<file path="src/rtl/mano_pkg.sv">
// Shared encodings for the Mano basic computer: bus selects, opcodes,
// ALU operations and the timing-step type used by the control sequencer.
package mano_pkg;

  localparam int SC_W = 3;

  typedef enum logic [2:0] {
    BUS_AR   = 3'd0,
    BUS_PC   = 3'd1,
    BUS_DR   = 3'd2,
    BUS_AC   = 3'd3,
    BUS_IR   = 3'd4,
    BUS_MEM  = 3'd5,
    BUS_TR   = 3'd6,
    BUS_NONE = 3'd7
  } bus_sel_e;

  typedef enum logic [1:0] {
    ALU_NONE = 2'd0,
    ALU_AND  = 2'd1,
    ALU_ADD  = 2'd2,
    ALU_PASS = 2'd3
  } alu_op_e;

  typedef enum logic [SC_W-1:0] {
    T0 = 3'd0,
    T1 = 3'd1,
    T2 = 3'd2,
    T3 = 3'd3,
    T4 = 3'd4,
    T5 = 3'd5,
    T6 = 3'd6
  } t_step_e;

  localparam logic [2:0] OP_AND = 3'd0;
  localparam logic [2:0] OP_ADD = 3'd1;
  localparam logic [2:0] OP_LDA = 3'd2;
  localparam logic [2:0] OP_STA = 3'd3;
  localparam logic [2:0] OP_BUN = 3'd4;
  localparam logic [2:0] OP_BSA = 3'd5;
  localparam logic [2:0] OP_ISZ = 3'd6;
  localparam logic [2:0] OP_RR  = 3'd7;

  // ALU function applied at T5 for the three AC-loading memory instructions.
  function automatic alu_op_e alu_for_op(input logic [2:0] op);
    unique case (op)
      OP_AND:  return ALU_AND;
      OP_ADD:  return ALU_ADD;
      OP_LDA:  return ALU_PASS;
      default: return ALU_NONE;
    endcase
  endfunction

endpackage

</file>
<file path="src/rtl/mano_rr_decode.sv">
// Register-reference decode: skip condition and halt request from the
// IR address field and the AC/E flags. Purely combinational.
module mano_rr_decode
  import mano_pkg::*;
(
  input  logic [11:0] rr_bits,
  input  logic        ac_msb,
  input  logic        ac_zero,
  input  logic        e_flag,
  output logic        skip,
  output logic        halt
);

  // The remaining register-reference bits act on the datapath, not here.
  logic rr_unused;
  assign rr_unused = ^rr_bits[11:5];

  // SPA, SNA, SZA, SZE in bit order 4..1; any enabled test that holds skips.
  assign skip = (rr_bits[4] & ~ac_msb)
              | (rr_bits[3] &  ac_msb)
              | (rr_bits[2] &  ac_zero)
              | (rr_bits[1] & ~e_flag);

  assign halt = rr_bits[0];

endmodule

</file>
<file path="src/rtl/mano_control_seq.sv">
// Timing-and-control sequencer for the Mano basic computer: owns SC (T0..T6),
// the latched opcode/indirect bit, and decodes bus select and strobes each step.
module mano_control_seq
  import mano_pkg::*;
(
  input  logic        clk,
  input  logic        rst_n,
  input  logic        start,
  input  logic [15:0] ir,
  input  logic        ac_msb,
  input  logic        ac_zero,
  input  logic        e_flag,
  input  logic        dr_zero,
  output logic [2:0]  bus_sel,
  output logic        ar_ld,
  output logic        ar_inc,
  output logic        pc_ld,
  output logic        pc_inc,
  output logic        dr_ld,
  output logic        dr_inc,
  output logic        ac_ld,
  output logic        ir_ld,
  output logic        tr_ld,
  output logic        mem_rd,
  output logic        mem_wr,
  output logic [1:0]  alu_op,
  output logic        rr_exec,
  output logic [2:0]  sc,
  output logic        halted
);

  logic       run_q, run_d;
  t_step_e    sc_q, sc_d;
  logic [2:0] d_q, d_d;
  logic       i_q, i_d;

  logic     rr_skip, rr_halt;
  bus_sel_e bus_d;
  alu_op_e  alu_d;

  mano_rr_decode u_rr_decode (
    .rr_bits (ir[11:0]),
    .ac_msb  (ac_msb),
    .ac_zero (ac_zero),
    .e_flag  (e_flag),
    .skip    (rr_skip),
    .halt    (rr_halt)
  );

  // NOTE: every signal gets a default before the case so no latch is inferred.
  always_comb begin
    run_d = run_q;
    sc_d  = sc_q;
    d_d   = d_q;
    i_d   = i_q;
    if (!run_q) begin
      sc_d = T0;
      if (start) run_d = 1'b1;
    end else begin
      unique case (sc_q)
        T0: sc_d = T1;
        T1: sc_d = T2;
        T2: begin
          sc_d = T3;
          d_d  = ir[14:12];
          i_d  = ir[15];
        end
        T3: begin
          if (d_q == OP_RR) begin
            sc_d = T0;
            if (!i_q && rr_halt) run_d = 1'b0;
          end else begin
            sc_d = T4;
          end
        end
        T4: sc_d = (d_q == OP_STA || d_q == OP_BUN) ? T0 : T5;
        T5: sc_d = (d_q == OP_ISZ) ? T6 : T0;
        default: sc_d = T0;
      endcase
    end
  end

  // NOTE: state flops use non-blocking assignments so all update together.
  always_ff @(posedge clk or negedge rst_n) begin
    if (!rst_n) begin
      run_q <= 1'b0;
      sc_q  <= T0;
      d_q   <= 3'd0;
      i_q   <= 1'b0;
    end else begin
      run_q <= run_d;
      sc_q  <= sc_d;
      d_q   <= d_d;
      i_q   <= i_d;
    end
  end

  // Outputs decode the current state directly, so an async reset clears them at once.
  always_comb begin
    bus_d   = BUS_NONE;
    alu_d   = ALU_NONE;
    ar_ld   = 1'b0;
    ar_inc  = 1'b0;
    pc_ld   = 1'b0;
    pc_inc  = 1'b0;
    dr_ld   = 1'b0;
    dr_inc  = 1'b0;
    ac_ld   = 1'b0;
    ir_ld   = 1'b0;
    tr_ld   = 1'b0;
    mem_rd  = 1'b0;
    mem_wr  = 1'b0;
    rr_exec = 1'b0;
    if (run_q) begin
      unique case (sc_q)
        T0: begin
          bus_d = BUS_PC;
          ar_ld = 1'b1;
        end
        T1: begin
          bus_d  = BUS_MEM;
          mem_rd = 1'b1;
          ir_ld  = 1'b1;
          pc_inc = 1'b1;
        end
        T2: begin
          bus_d = BUS_IR;
          ar_ld = 1'b1;
        end
        T3: begin
          if (d_q != OP_RR && i_q) begin
            bus_d  = BUS_MEM;
            mem_rd = 1'b1;
            ar_ld  = 1'b1;
          end else if (d_q == OP_RR && !i_q) begin
            rr_exec = 1'b1;
            pc_inc  = rr_skip;
          end
        end
        T4: begin
          unique case (d_q)
            OP_AND, OP_ADD, OP_LDA, OP_ISZ: begin
              bus_d  = BUS_MEM;
              mem_rd = 1'b1;
              dr_ld  = 1'b1;
            end
            OP_STA: begin
              bus_d  = BUS_AC;
              mem_wr = 1'b1;
            end
            OP_BUN: begin
              bus_d = BUS_AR;
              pc_ld = 1'b1;
            end
            OP_BSA: begin
              bus_d  = BUS_PC;
              mem_wr = 1'b1;
              ar_inc = 1'b1;
            end
            default: ;
          endcase
        end
        T5: begin
          unique case (d_q)
            OP_AND, OP_ADD, OP_LDA: begin
              ac_ld = 1'b1;
              alu_d = alu_for_op(d_q);
            end
            OP_BSA: begin
              bus_d = BUS_AR;
              pc_ld = 1'b1;
            end
            OP_ISZ: dr_inc = 1'b1;
            default: ;
          endcase
        end
        T6: begin
          if (d_q == OP_ISZ) begin
            bus_d  = BUS_DR;
            mem_wr = 1'b1;
            pc_inc = dr_zero;
          end
        end
        default: ;
      endcase
    end
  end

  assign bus_sel = bus_d;
  assign alu_op  = alu_d;
  assign sc      = sc_q;
  assign halted  = ~run_q;

endmodule

</file>
<file path="config.mk">
export PLATFORM = ihp-sg13g2
export DESIGN_NAME = mano_control_seq
export DESIGN_NICKNAME = d
export VERILOG_FILES = /design/src/rtl/mano_pkg.sv /design/src/rtl/mano_rr_decode.sv /design/src/rtl/mano_control_seq.sv
export SDC_FILE = /design/constraint.sdc
export NUM_CORES = 1
export LEC_CHECK = 0
export ABC_AREA = 1
export BUFFER_PORTS_ARGS = -buffer_cell sg13g2_buf_2
export CORE_AREA = 17 17 80 83
export DETAILED_ROUTE_END_ITERATION = 16
export DIE_AREA = 0 0 97 100
export PLACE_DENSITY = 0.67
export REMOVE_ABC_BUFFERS = 1
export SYNTH_ARGS = -nofsm -noshare
export SYNTH_HDL_FRONTEND = slang
export SYNTH_SLANG_ARGS = --single-unit
</file>
<file path="constraint.sdc">
create_clock -name clk -period 1.35 [get_ports clk]
set_input_delay 0 -clock clk [delete_from_list [all_inputs] [get_ports clk]]
set_output_delay 0 -clock clk [all_outputs]
set_load 0.02 [all_outputs]
</file>
## Word level (Yosys, flattened, before mapping)

Index checks and enable logic that the tools add are counted.

| storage, ports and cells | value |
|---|---|
| memories | 0 |
| output and inout bits | 21 |
| register bits after elaboration | 8 |
| input port bits | 23 |
| logic and storage cells | 94 |
| latch bits | 0 |
| bits in writable memories | 0 |
| memory bits (read-only) | 0 |

| cells by class | value |
|---|---|
| divide/modulo/power cells | 0 |
| shifts and indexed selects | 0 |
| multiplexer cells | 54 |
| bitwise logic cells | 10 |
| multiply operators | 0 |
| reductions and logical operators | 12 |
| order comparisons | 0 |
| equal/unequal tests | 14 |
| add/sub/neg operators | 0 |

Operators by type and width:

| cell | number |
|---|---|
| two-way mux 1 bit | 34 |
| equality test 3 bit, second input constant | 7 |
| two-way mux 3 bit | 7 |
| one-hot mux 3 bit (7 select lines) | 1 |
| one-hot mux 3 bit (6 select lines) | 1 |
| equality test 3 x 2 -> 1 bit, second input constant | 4 |
| one-hot mux 3 bit (4 select lines) | 1 |
| two-way mux 2 bit | 4 |
| equality test 3 x 1 -> 1 bit, second input constant | 2 |
| logical NOT 3 bit | 2 |
| one-hot mux 1 bit (2 select lines) | 3 |
| one-hot mux 1 bit (3 select lines) | 2 |
| one-hot mux 2 bit (3 select lines) | 1 |
| AND 1 bit | 4 |
| OR reduction 2 bit | 2 |
| OR reduction 4 bit | 1 |
| logical AND 1 bit | 3 |
| != test 3 bit, second input constant | 1 |
| NOT 1 bit | 3 |
| bitwise OR 1 bit | 3 |
| OR reduction 3 bit | 1 |
| AND reduction 2 bit | 1 |
| logical NOT 1 bit | 1 |
| logical OR 1 bit | 1 |

## Longest topological paths before layout

Gate-level depths: netlist (run 1).

| logic depth | value |
|---|---|
| depth after elaboration | 9 |
| mapped depth | 7 |
| gate-level depth less buffers | 7 |

## By module

Synthesis (run 1) repeated with hierarchy kept, for this count alone.

| second synthesis, totals | value |
|---|---|
| cells, all modules | 133 |
| area total of the unflattened synthesis | 1467.8 um^2 |

Modules (own cells, without submodules):

| module | seq. area each (um^2) | cells an instance | area an instance (um^2) | instances |
|---|---|---|---|---|
| mano_control_seq | 391.9 | 121 | 1378.9 | 1 |
| mano_rr_decode | 0.0 | 12 | 88.9 | 1 |

## Worst setup path before layout (run 1)

No wires, ideal clock.

| timing | value |
|---|---|
| path type | register -> register |
| start point | reg sc_q[1], in the netlist sc[1] |
| end point | reg sc_q[1], in the netlist sc[1] |
| setup time | 120 ps |
| data required time | 1230 ps |
| stages on the path, launching flop included | 5 |
| path buffers | 0 |
| setup slack | 449 ps |
| clock period less this slack | 901 ps |
| data arrival time | 781 ps |
| path through | dfrbpq_1 -> nor2_1 -> nand2_1 -> nor2_1 -> nand3b_1 |

| between the ends | value |
|---|---|
| cells in the longest elaborated chain, start to end | 3 |
| elaborated cells between the ends (all ways) | 8 |
| those cells by class | 5 x eq/ne; 2 x mux; 1 x reduce/logical |

Ends and longest elaborated chain:

| what | RTL line | RTL |
|---|---|---|
| start: declaration | mano_control_seq.sv:33 | `t_step_e sc_q, sc_d;` |
| start signal: assignment | mano_control_seq.sv:87 | `sc_q <= T0;` |
| start signal: assignment | mano_control_seq.sv:92 | `sc_q <= sc_d;` |
| equality test 3 bit (tied with other cells) | mano_control_seq.sv:60 | `unique case (sc_q)` |
| one-hot mux 3 bit (6 select lines) (*) | mano_control_seq.sv:60 |  |
| two-way mux 3 bit (*) | mano_control_seq.sv:56 | `if (!run_q) begin` |
| named net sc_d[1] | mano_control_seq.sv:33 |  |

Mark *: on every way through the listed nets, which the timed path passes. The rest lies on a longest branch.
A chain may end at the register's enable or synchronous reset.

## Final worst setup path (run 1)

| timing | value |
|---|---|
| start point | reg sc_q[1], in the netlist sc[1] |
| end point | out pc_inc |

| between the ends | value |
|---|---|
| cells in the longest elaborated chain, start to end | 3 |
| elaborated cells between the ends (all ways) | 5 |
| those cells by class | 3 x eq/ne; 2 x mux |

Ends and longest elaborated chain:

| what | RTL line | RTL |
|---|---|---|
| equality test 3 bit (tied with other cells) | mano_control_seq.sv:115 | `unique case (sc_q)` |
| one-hot mux 1 bit (3 select lines) (*) | mano_control_seq.sv:115 |  |
| two-way mux 1 bit (*) | mano_control_seq.sv:114 | `if (run_q) begin` |
| end: declaration | mano_control_seq.sv:18 | `output logic pc_inc,` |

Every way passes the cells marked *; elsewhere a longest branch is shown, timed or not.

==> out/results.ini, run 1 <==
[min_path]
hp-start=ir[14]
worstHoldPathType=input port to register
worstHoldPathCells=3

[drt]
vias_per_cell=5.178
drt_iter0_markers=53
ant_nets=0
first_pass_iters=4
vias=787
wirelength_um=3021
wl_per_cell_um=19.88
remaining_drc_errors=0

[timing]
finalSetupViolations=0
hold_viol_final=0
max_freq_mhz=916.6
tns_ps=0
rsz0062_at_grt=false
slew-limit-headroom_pct=87.57
worstMarginPinSlew_ps=311.6
setup_slack_ps=259.0
period_needed_ps=1091
worst_clock_skew_ps=2.141
drv_slew=0
fin_crit_sh_pct=80.82
drv_fanout=0

[floorplan]
die_width_um=97
die_area_um2=9700
pin_count=44
tap_cells=0
row_count=16
die_y_um=100
start_util_pct=33.61
core_um2=3774

[synthesis]
synth_seq_area_share_pct=30.90
netlist_instances=113
synth_common_cells=nand2_1 (25), nor2_1 (17), inv_1 (13)
ys_seq_elements=8
synth_ff_type=dfrbpq_1
synth_cell_types=23
ys_warn_count=1
yosysMostFrequentCell=nand2_1
yosys-top-cells-area=dfrbpq_1 (31%), nand2_1 (14%), nor2_1 (9.7%)
avgSynthCellArea_um2=11.22
synth_top_area_share_pct=30.90
syn_area_um2=1268
synth_top_cell_by_area=dfrbpq_1

[worst_setup_path]
crit_type=register to output port
cpMaxStageDelayCell=dfrbpq_1
path_cells=buf_1 > nand2_1 > nor2_1 > nand2_1 > nor2_2 > nand2_1 > nand2_1 > buf_2
reg2reg_slack_ps=350
r2r-start=sc[1]
crit-reg2reg-capture=d_q[0]
reg2reg_depth=3
cp_max_fo=6
critical_path.startpoint=sc[1]
setup.worst_path.end_class=output port
cp_common_cell=nand2_1
crit_arrival_ps=1090
critPathCapture=pc_inc
start_kind=register
critical-path-max-stage-delay_ps=260
crit_required_ps=1350

[power_and_ir_drop]
p_clk_share_pct=6.5
pwr-share-seq_pct=38.1
pwr-share-comb_pct=55.4
switching_share_pct=43.92
p_int_w=0.0008068
p_leak_nw=138.1
power.switching_w=0.0006318
powerDensity_nw_per_um2=884.0
peakVddDrop_v=0.005681

[clock_network]
cts.path.max_buffers=2
cts_sinks=8
cts.clk_slew.worst_paths_ps=50
cts_max_level=1
holdBufCountCts=1
cts_tree=done
cts_root_buffer=buf_2
clk_latency_ps=150
post-cts-setup-buffers=0
cts-buffers-inserted=3
cts_resized=0

[cells_and_area]
antenna_cells=0
seqCellArea_um2=391.9
nNetsFinal=177
synthToLayoutAreaGrowth_pct=28.33
drive_gt1_share_pct=33.55
multi_input_area_um2=749.3
num-fill-cells=264

[place]
port_buffers=35
post-place-ws_ps=359.2
gp_congestion=0.5404
dp_hpwl_um=2670

[outcome]
status=finished, final reports clean

[global_routing]
grt_pass1_vias=834
gr-total-overflow=0
grt_pass1_wl_um=4831
antenna_found_initial=0
grt_usage_pct=4.569
grt_max_degree=9

[flow_run]
maxCapViolations=0

routing by layer:
layer   wire, µm  track usage [%]  up-vias
Metal2      1671            11.93      336
Metal5         0                0        -
Metal1         -                -      443
Metal3      1282            6.988        8
Metal4        67           0.1066        0
cell families after synthesis:
kind of cell | after synthesis | share of synthesized area (%)
DFF | 8 | 30.90
AOI/OAI and AO/OA | 17 | 12.58
muxes | 1 | 1.431
and+or+nand+nor | 67 | 45.07
other | 1 | 0.5723
buffers and inverters | 19 | 9.443
critical path: cells and delay by family (launching register included):
family | cells | cell delay (ps)
AND/OR/NAND/NOR | 6 | 450
flip-flops | 1 | 260
buffers and inverters | 2 | 230
power by group through the flow:
| stage | Sequential, W | Clock [W] | Combinational (W) |
|---|---|---|---|
| after floorplan | 0.000558 | 0 | 0.000509 |
| after global placement | 0.000550 | 0 | 0.000795 |
| after detailed placement | 0.000552 | 0 | 0.000803 |
| after CTS | 0.000547 | 0.0000944 | 0.000809 |
| after global routing | 0.000558 | 0.000106 | 0.000901 |
| final | 0.000547 | 0.0000936 | 0.000798 |
flip-flops by register name, indices dropped and copies added (netlist names):
name and cells:
d_q 3, i_q 1, run_q 1, sc 3
layout make-up:
cell class                      instances  share of cell area, %
Multi-Input combinational cell         85                  46.04
Tie cell                                1                 0.4459
Clock buffer                            3                  1.672
Inverter                               17                  6.355
Timing Repair Buffer                   38                  21.40
Sequential cell                         8                  24.08
stage by stage:
stage | util (%) | instances | instance area [µm²] | hold slack [ps] | power (W)
6_report | 43.13 | 152 | 1628 | 20.88 | 0.001439
5_1_grt | 43.13 | 152 | 1628 | 20.50 | 0.001565
4_1_cts | 43.13 | 152 | 1628 | 23.18 | 0.001451
3_5_place_dp | 41.97 | 148 | 1584 | 138.8 | 0.001355
3_3_place_gp | 41.97 | 148 | 1584 | 133.7 | 0.001345
2_1_floorplan | - | 111 | 1252 | 73.68 | 0.001066
worst min path at each step:
stage	to	slack [ps]
CTS	d_q[2]	20
detailed placement	run_q	140
floorplan	run_q	70
global placement	run_q	130
global route	d_q[0]	20
finish	d_q[2]	20
layout by cell type (no fill, tap or decap), drive strengths merged:
cell type and n:
nor2b 4, nor3 3, nand2b 2, a21oi 9, mux2 1, nand3b 2
tielo 1, a22oi 3, buf 40, inv 17, nand3 7, nor2 22
nand2 26, o21ai 5, dfrbpq 8, nor4 1, dlygate4sd3 1
(Power assumes the default switching activity.)
==> inputs of run 2 (changes only) <==
Settings changed: PLACE_DENSITY 0.67 to 0.69.
Clock period 1.35 ns to 1 ns, I/O delays scaled along.
==> run 2 against run 1 <==
Compared with the run above: the run now ends with negative setup slack unresolved; critical path depth down 1; highest routed layer unchanged; via count up 28%; combinational power up 87%; clock skew up 3.7 ps; die area unchanged; count of clock-buffer cells in the layout unchanged; final cell count up 17%; design area up 18%; utilization up 7.6 points; non-clock buffer count up 26; sequential power up 36%; setup slack worse by 280 ps.
==> out/results.ini, run 2 (synthesis gave the netlist of run 1 again) <==
[clock_network]
cts-buffers-inserted=3  ; unchanged
clk_latency_ps=160  ; was 150 ps
cts.path.max_buffers=2  ; unchanged
cts_tree=done  ; unchanged
cts_max_level=1  ; unchanged
cts_sinks=8  ; unchanged
cts.clk_slew.worst_paths_ps=50  ; about the same
cts_root_buffer=buf_2  ; unchanged

[timing]
worst_clock_skew_ps=5.825  ; was 2.141 ps
hold_ws_ps=17.14  ; was 20.88 ps
setup_slack_ps=-21.85  ; was 259.0 ps
rsz0062_at_grt=true  ; was false
hold_viol_final=0  ; unchanged
drv_fanout=0  ; unchanged
period_needed_ps=1022
slew-limit-headroom_pct=93.23  ; was 87.57%
drv_slew=0  ; unchanged
max_freq_mhz=978.6
worstMarginPinSlew_ps=169.8  ; was 311.6 ps
fin_crit_sh_pct=102.2
finalSetupViolations=1  ; was 0

[floorplan]
tap_cells=0  ; unchanged
pin_count=44  ; unchanged
die_width_um=97  ; unchanged
die_area_um2=9700  ; unchanged
start_util_pct=33.61  ; unchanged
die_y_um=100  ; unchanged
core_um2=3774  ; unchanged
row_count=16  ; unchanged

[place]
dp_hpwl_um=2815  ; was 2670 µm
port_buffers=35  ; unchanged
post-place-ws_ps=110.3  ; was 359.2 ps
gp_congestion=0.5176  ; was 0.5404
place_area_um2=1606  ; was 1584 µm²

[cells_and_area]
postLayoutCoreUtil_pct=50.72  ; was 43.13%
finish.instance_area_um2=1914  ; was 1628 µm²
layout_common_cells=buf_2 (39), buf_1 (25), nand2_1 (18), nor2_1 (13), inv_1 (11)  ; was buf_2 (38), nand2_1 (25), nor2_1 (17), inv_1 (13), a21oi_1 (9)
antenna_cells=0  ; unchanged
nNetsFinal=203  ; was 177
synthToLayoutAreaGrowth_pct=50.93  ; was 28.33%
final_common_cell=buf_2  ; unchanged
drive_gt1_share_pct=42.13  ; was 33.55%

[outcome]
status=finished with violations  ; was finished, final reports clean
violations=negative setup slack

[worst_setup_path]
cp_max_fo=7  ; was 6
setup.worst_path.end_class=output port  ; unchanged
crit_required_ps=1000  ; was 1350 ps
start_kind=register  ; unchanged
crit-reg2reg-capture=d_q[0]  ; unchanged
reg2reg_slack_ps=80  ; was 350 ps
reg2reg_depth=5  ; was 3
r2r-start=sc[0]  ; was sc[1]
crit_type=register to output port  ; unchanged
crit_arrival_ps=1020  ; was 1090 ps

[drt]
wl_per_cell_um=21.99  ; was 19.88 µm
vias=1009  ; was 787
first_pass_iters=4  ; unchanged
wirelength_um=3914  ; was 3021 µm
ant_nets=0  ; unchanged
remaining_drc_errors=0  ; unchanged
drt_iter0_markers=107  ; was 53
vias_per_cell=5.669  ; was 5.178

[power_and_ir_drop]
p_leak_nw=124.9  ; was 138.1 nW
powerDensity_nw_per_um2=1232  ; was 884.0 nW/µm²
peakVddDrop_v=0.01047  ; was 0.005681 V

[global_routing]
gr-total-overflow=0  ; unchanged
grt_pass1_vias=888  ; was 834
grt_max_degree=9  ; unchanged
grt_usage_pct=5.170  ; was 4.569%
grt_pass1_wl_um=5428  ; was 4831 µm
antenna_found_initial=0  ; unchanged

[min_path]
worstHoldPathCells=3  ; unchanged
worstHoldPathType=input port to register  ; unchanged
hp-start=start  ; was ir[14]
holdPathEnd=run_q  ; was d_q[2]

[flow_run]
maxCapViolations=0  ; unchanged

-- run 2: per-layer routing --
metal | global-route usage (%) | up-vias | wire length [µm]
Metal5 | 0 | - | 0
Metal4 | 0 | 0 | 248
Metal3 | 7.368 | 56 | 1481
Metal2 | 14.38 | 456 | 2184
Metal1 | - | 497 | -
-- run 2: final cells by class --
type | count | area [µm²]
fillers | 240 | 1860
multi-input cells | 85 | 798.3
repair buffers | 64 | 571.5
flip-flops and latches | 8 | 402.8
inverters | 17 | 107.1
clock buffers | 3 | 27.22
tie cells | 1 | 7.258
-- run 2: stage by stage --
stage / TNS, ps / instances / power, W
global placement: 0 / 150 / 0.001843
finish: -21.85 / 178 / 0.002358
global route: -688.6 / 178 / 0.002534
detailed placement: 0 / 150 / 0.001871
CTS: -9.602 / 158 / 0.002041
floorplan: 0 / 111 / 0.001440
-- run 2: what timing repair did --
item                       CTS  global route
cloned                       0             0
hold buffers                 1             0
hold endpoints to repair     1             0
pin swaps                    3             6
setup endpoints to repair   13            14
resized for setup            5            17
setup buffers                4            20
-- run 2: power by group --
group / internal [W] / switching [W] / total, W
clock network: 0.0000593 / 0.0000677 / 0.000127
logic: 0.000641 / 0.000847 / 0.00149
registers: 0.000633 / 0.000111 / 0.000744
total: 0.00133 / 0.00103 / 0.00236
-- run 2: worst max path at each step --
stage	cells after the start	slack (ps)	startpoint	to
after floorplan	4	90	sc[1]	sc[1]
after global placement	6	140	d_q[2]	bus_sel[2]
after detailed placement	4	110	sc[2]	sc[2]
after CTS	6	-6	d_q[0]	bus_sel[0]
after global routing	7	-80	sc[1]	alu_op[1]
final	7	-20	sc[1]	alu_op[1]
-- run 2: critical path: stages (launching register included) --
cell and delay (ps):
dfrbpq_2 200, buf_8 80, inv_4 20, nand3_1 140
nor2_2 120, inv_2 60, nor4_2 100, buf_2 140
==> inputs of run 3 (changes only) <==
Settings changed: BUFFER_PORTS_ARGS -buffer_cell sg13g2_buf_2 to -buffer_cell sg13g2_buf_4.
==> run 3 against run 2 <==
Compared with the run above: the run now ends clean; maximum frequency increased by 6.6%; sequential power rose by 1%; global-route usage fell by 0.46 points; sequential share of layout area shrank 0.81 points; clock skew is 2.3 ps higher; critical endpoint is now pc_inc; largest power group unchanged; highest routed layer is now Metal5.
==> out/results.ini, run 3 (synthesis gave the netlist of run 1 again) <==
[global_routing]
use_metal3_pct=6.836  ; was 7.368%
busiest_layer=Metal2  ; unchanged
gr-total-overflow=0  ; unchanged
grt_pass1_wl_um=4917  ; was 5428 µm
grt_pass1_vias=817  ; was 888
use_metal4_pct=0  ; unchanged
antenna_found_initial=0  ; unchanged
grt_usage_pct=4.714  ; was 5.170%
grt_max_degree=9  ; unchanged
metal2_usage_pct=12.95  ; was 14.38%

[timing]
slew-limit-headroom_pct=93.67  ; was 93.23%
drv_fanout=0  ; unchanged
max_freq_mhz=1044  ; was 978.6 MHz
fin_crit_sh_pct=95.82  ; was 102.2%
rsz0062_at_grt=true  ; unchanged
worstMarginPinSlew_ps=158.7  ; was 169.8 ps
hold_viol_final=0  ; unchanged
finalSetupViolations=0  ; was 1
tns_ps=0  ; was -21.85 ps
worst_clock_skew_ps=8.098  ; was 5.825 ps
drv_slew=0  ; unchanged
period_needed_ps=958.2  ; was 1022 ps

[floorplan]
die_width_um=97  ; unchanged
die_y_um=100  ; unchanged
row_count=16  ; unchanged
die_area_um2=9700  ; unchanged
pin_count=44  ; unchanged
start_util_pct=33.61  ; unchanged
tap_cells=0  ; unchanged
core_um2=3774  ; unchanged

[worst_setup_path]
crit_type=register to output port  ; unchanged
path_cells=buf_1 > nor2b_2 > nand3_1 > nand2_1 > nand2_1 > nand2_1 > buf_4  ; was buf_8 > inv_4 > nand3_1 > nor2_2 > inv_2 > nor4_2 > buf_2
crit_required_ps=1000  ; about the same
critical-path-max-stage-delay_ps=240  ; was 200 ps
setup.worst_path.end_class=output port  ; unchanged
cp_common_cell=nand2_1
path_delay_family=simple AND/OR/NAND/NOR gates  ; unchanged
crit_arrival_ps=960  ; was 1020 ps
cpMaxStageDelayCell=dfrbpq_2  ; unchanged
cp_num_buf_inv=2  ; was 4
cp_max_fo=6  ; was 7
start_kind=register  ; unchanged

[place]
dp_hpwl_um=2743  ; was 2815 µm
port_buffers=35  ; unchanged
place_area_um2=1782  ; was 1606 µm²
gp_congestion=0.5181  ; was 0.5176

[outcome]
status=finished, final reports clean  ; was finished with violations

[drt]
wl_per_cell_um=20.26  ; was 21.99 µm
remaining_drc_errors=0  ; unchanged
ant_nets=0  ; unchanged
wirelength_um=3403  ; was 3914 µm
vias_per_cell=5.030  ; was 5.669
drt_iter0_markers=77  ; was 107
vias=845  ; was 1009
first_pass_iters=4  ; unchanged

[power_and_ir_drop]
peakVddDrop_v=0.03294  ; was 0.01047 V
p_leak_nw=126.9  ; was 124.9 nW
powerDensity_nw_per_um2=1149  ; was 1232 nW/µm²

[clock_network]
cts.clk_slew.worst_paths_ps=50  ; about the same
cts_root_buffer=buf_2  ; unchanged
cts.path.max_buffers=2  ; unchanged
cts_max_level=1  ; unchanged
cts_tree=done  ; unchanged
cts-buffers-inserted=3  ; unchanged
cts_sinks=8  ; unchanged
clk_latency_ps=160  ; about the same

[flow_run]
maxCapViolations=0  ; unchanged

[cells_and_area]
drive_gt1_share_pct=41.67  ; was 42.13%
synthToLayoutAreaGrowth_pct=56.94  ; was 50.93%
layout_common_cells=buf_4 (36), nand2_1 (22), buf_1 (16), nor2_1 (15), inv_1 (10)  ; was buf_2 (39), buf_1 (25), nand2_1 (18), nor2_1 (13), inv_1 (11)
nNetsFinal=193  ; was 203
final_common_cell=buf_4  ; was buf_2
postLayoutCoreUtil_pct=52.74  ; was 50.72%
antenna_cells=0  ; unchanged
num-fill-cells=223  ; was 240
finish.instance_area_um2=1990  ; was 1914 µm²

[min_path]
worstHoldPathType=input port to register  ; unchanged

## run 3: changes by cell type in the layout (fill, tap and decap cells not counted), sizes merged
| cell | delta |
|---|---|
| buf | -10 |
## run 3: timing repair
item / in CTS / in global routing
pin swaps: 3 / 5
endpoints found under the hold margin: 1 / 0
hold buffers: 1 / 0
endpoints found under the setup margin: 13 / 10
resized for setup: 5 / 13
setup buffers: 5 / 10
## run 3: report_power, final
part	internal, W	total [W]	switching, W
logic	0.000651	0.00141	0.000756
registers	0.000634	0.000755	0.000121
clock network	0.0000592	0.000126	0.0000663
total	0.00134	0.00229	0.000944
## run 3: area by class of cell
class / count / area [µm²] / area share (%)
inverter: 17 / 108.9 / 5.469
clock buffer: 3 / 27.22 / 1.367
sequential: 8 / 402.8 / 20.24
multi-input combinational: 85 / 780.2 / 39.20
tie: 1 / 7.258 / 0.3646
timing repair buffer: 54 / 664.1 / 33.36
## run 3: through the flow
| step | std cells | hold WS [ps] | power, W | setup WS (ps) |
|---|---|---|---|---|
| 6_report | 168 | 13.35 | 0.002288 | 41.75 |
| 5_1_grt | 168 | 14.37 | 0.002456 | -37.23 |
| 4_1_cts | 158 | 14.05 | 0.002161 | 10.42 |
| 3_5_place_dp | 149 | 149.5 | 0.001987 | 82.01 |
| 3_3_place_gp | 149 | 148.1 | 0.001969 | 97.02 |
| 2_1_floorplan | 111 | 73.68 | 0.001440 | 87.64 |
## run 3: routing by layer
layer	part of all wire (%)	wire length [µm]
Metal2	58	1970
Metal4	1.6	55
Metal3	40	1371
Metal5	0.18	6
## run 3: path summary, 6_finish.rpt
path                         from      to  slack, ps  depth (start not counted)
max reg2reg                 sc[0]  d_q[0]         70                          5
min reg2reg                d_q[1]  d_q[1]        320                          2
max                         sc[1]  pc_inc         40                          7
min                         start   run_q         10                          3
max in group asynchronous   rst_n  d_q[1]        920                          1
min in group asynchronous   rst_n   sc[1]         50                          1
## run 3: worst reg2reg max path, stage by stage (launching register included)
cell      delay (ps)
dfrbpq_2         220
buf_1            110
nor2_2            90
nand3_1           70
buf_1            150
mux2_1           160
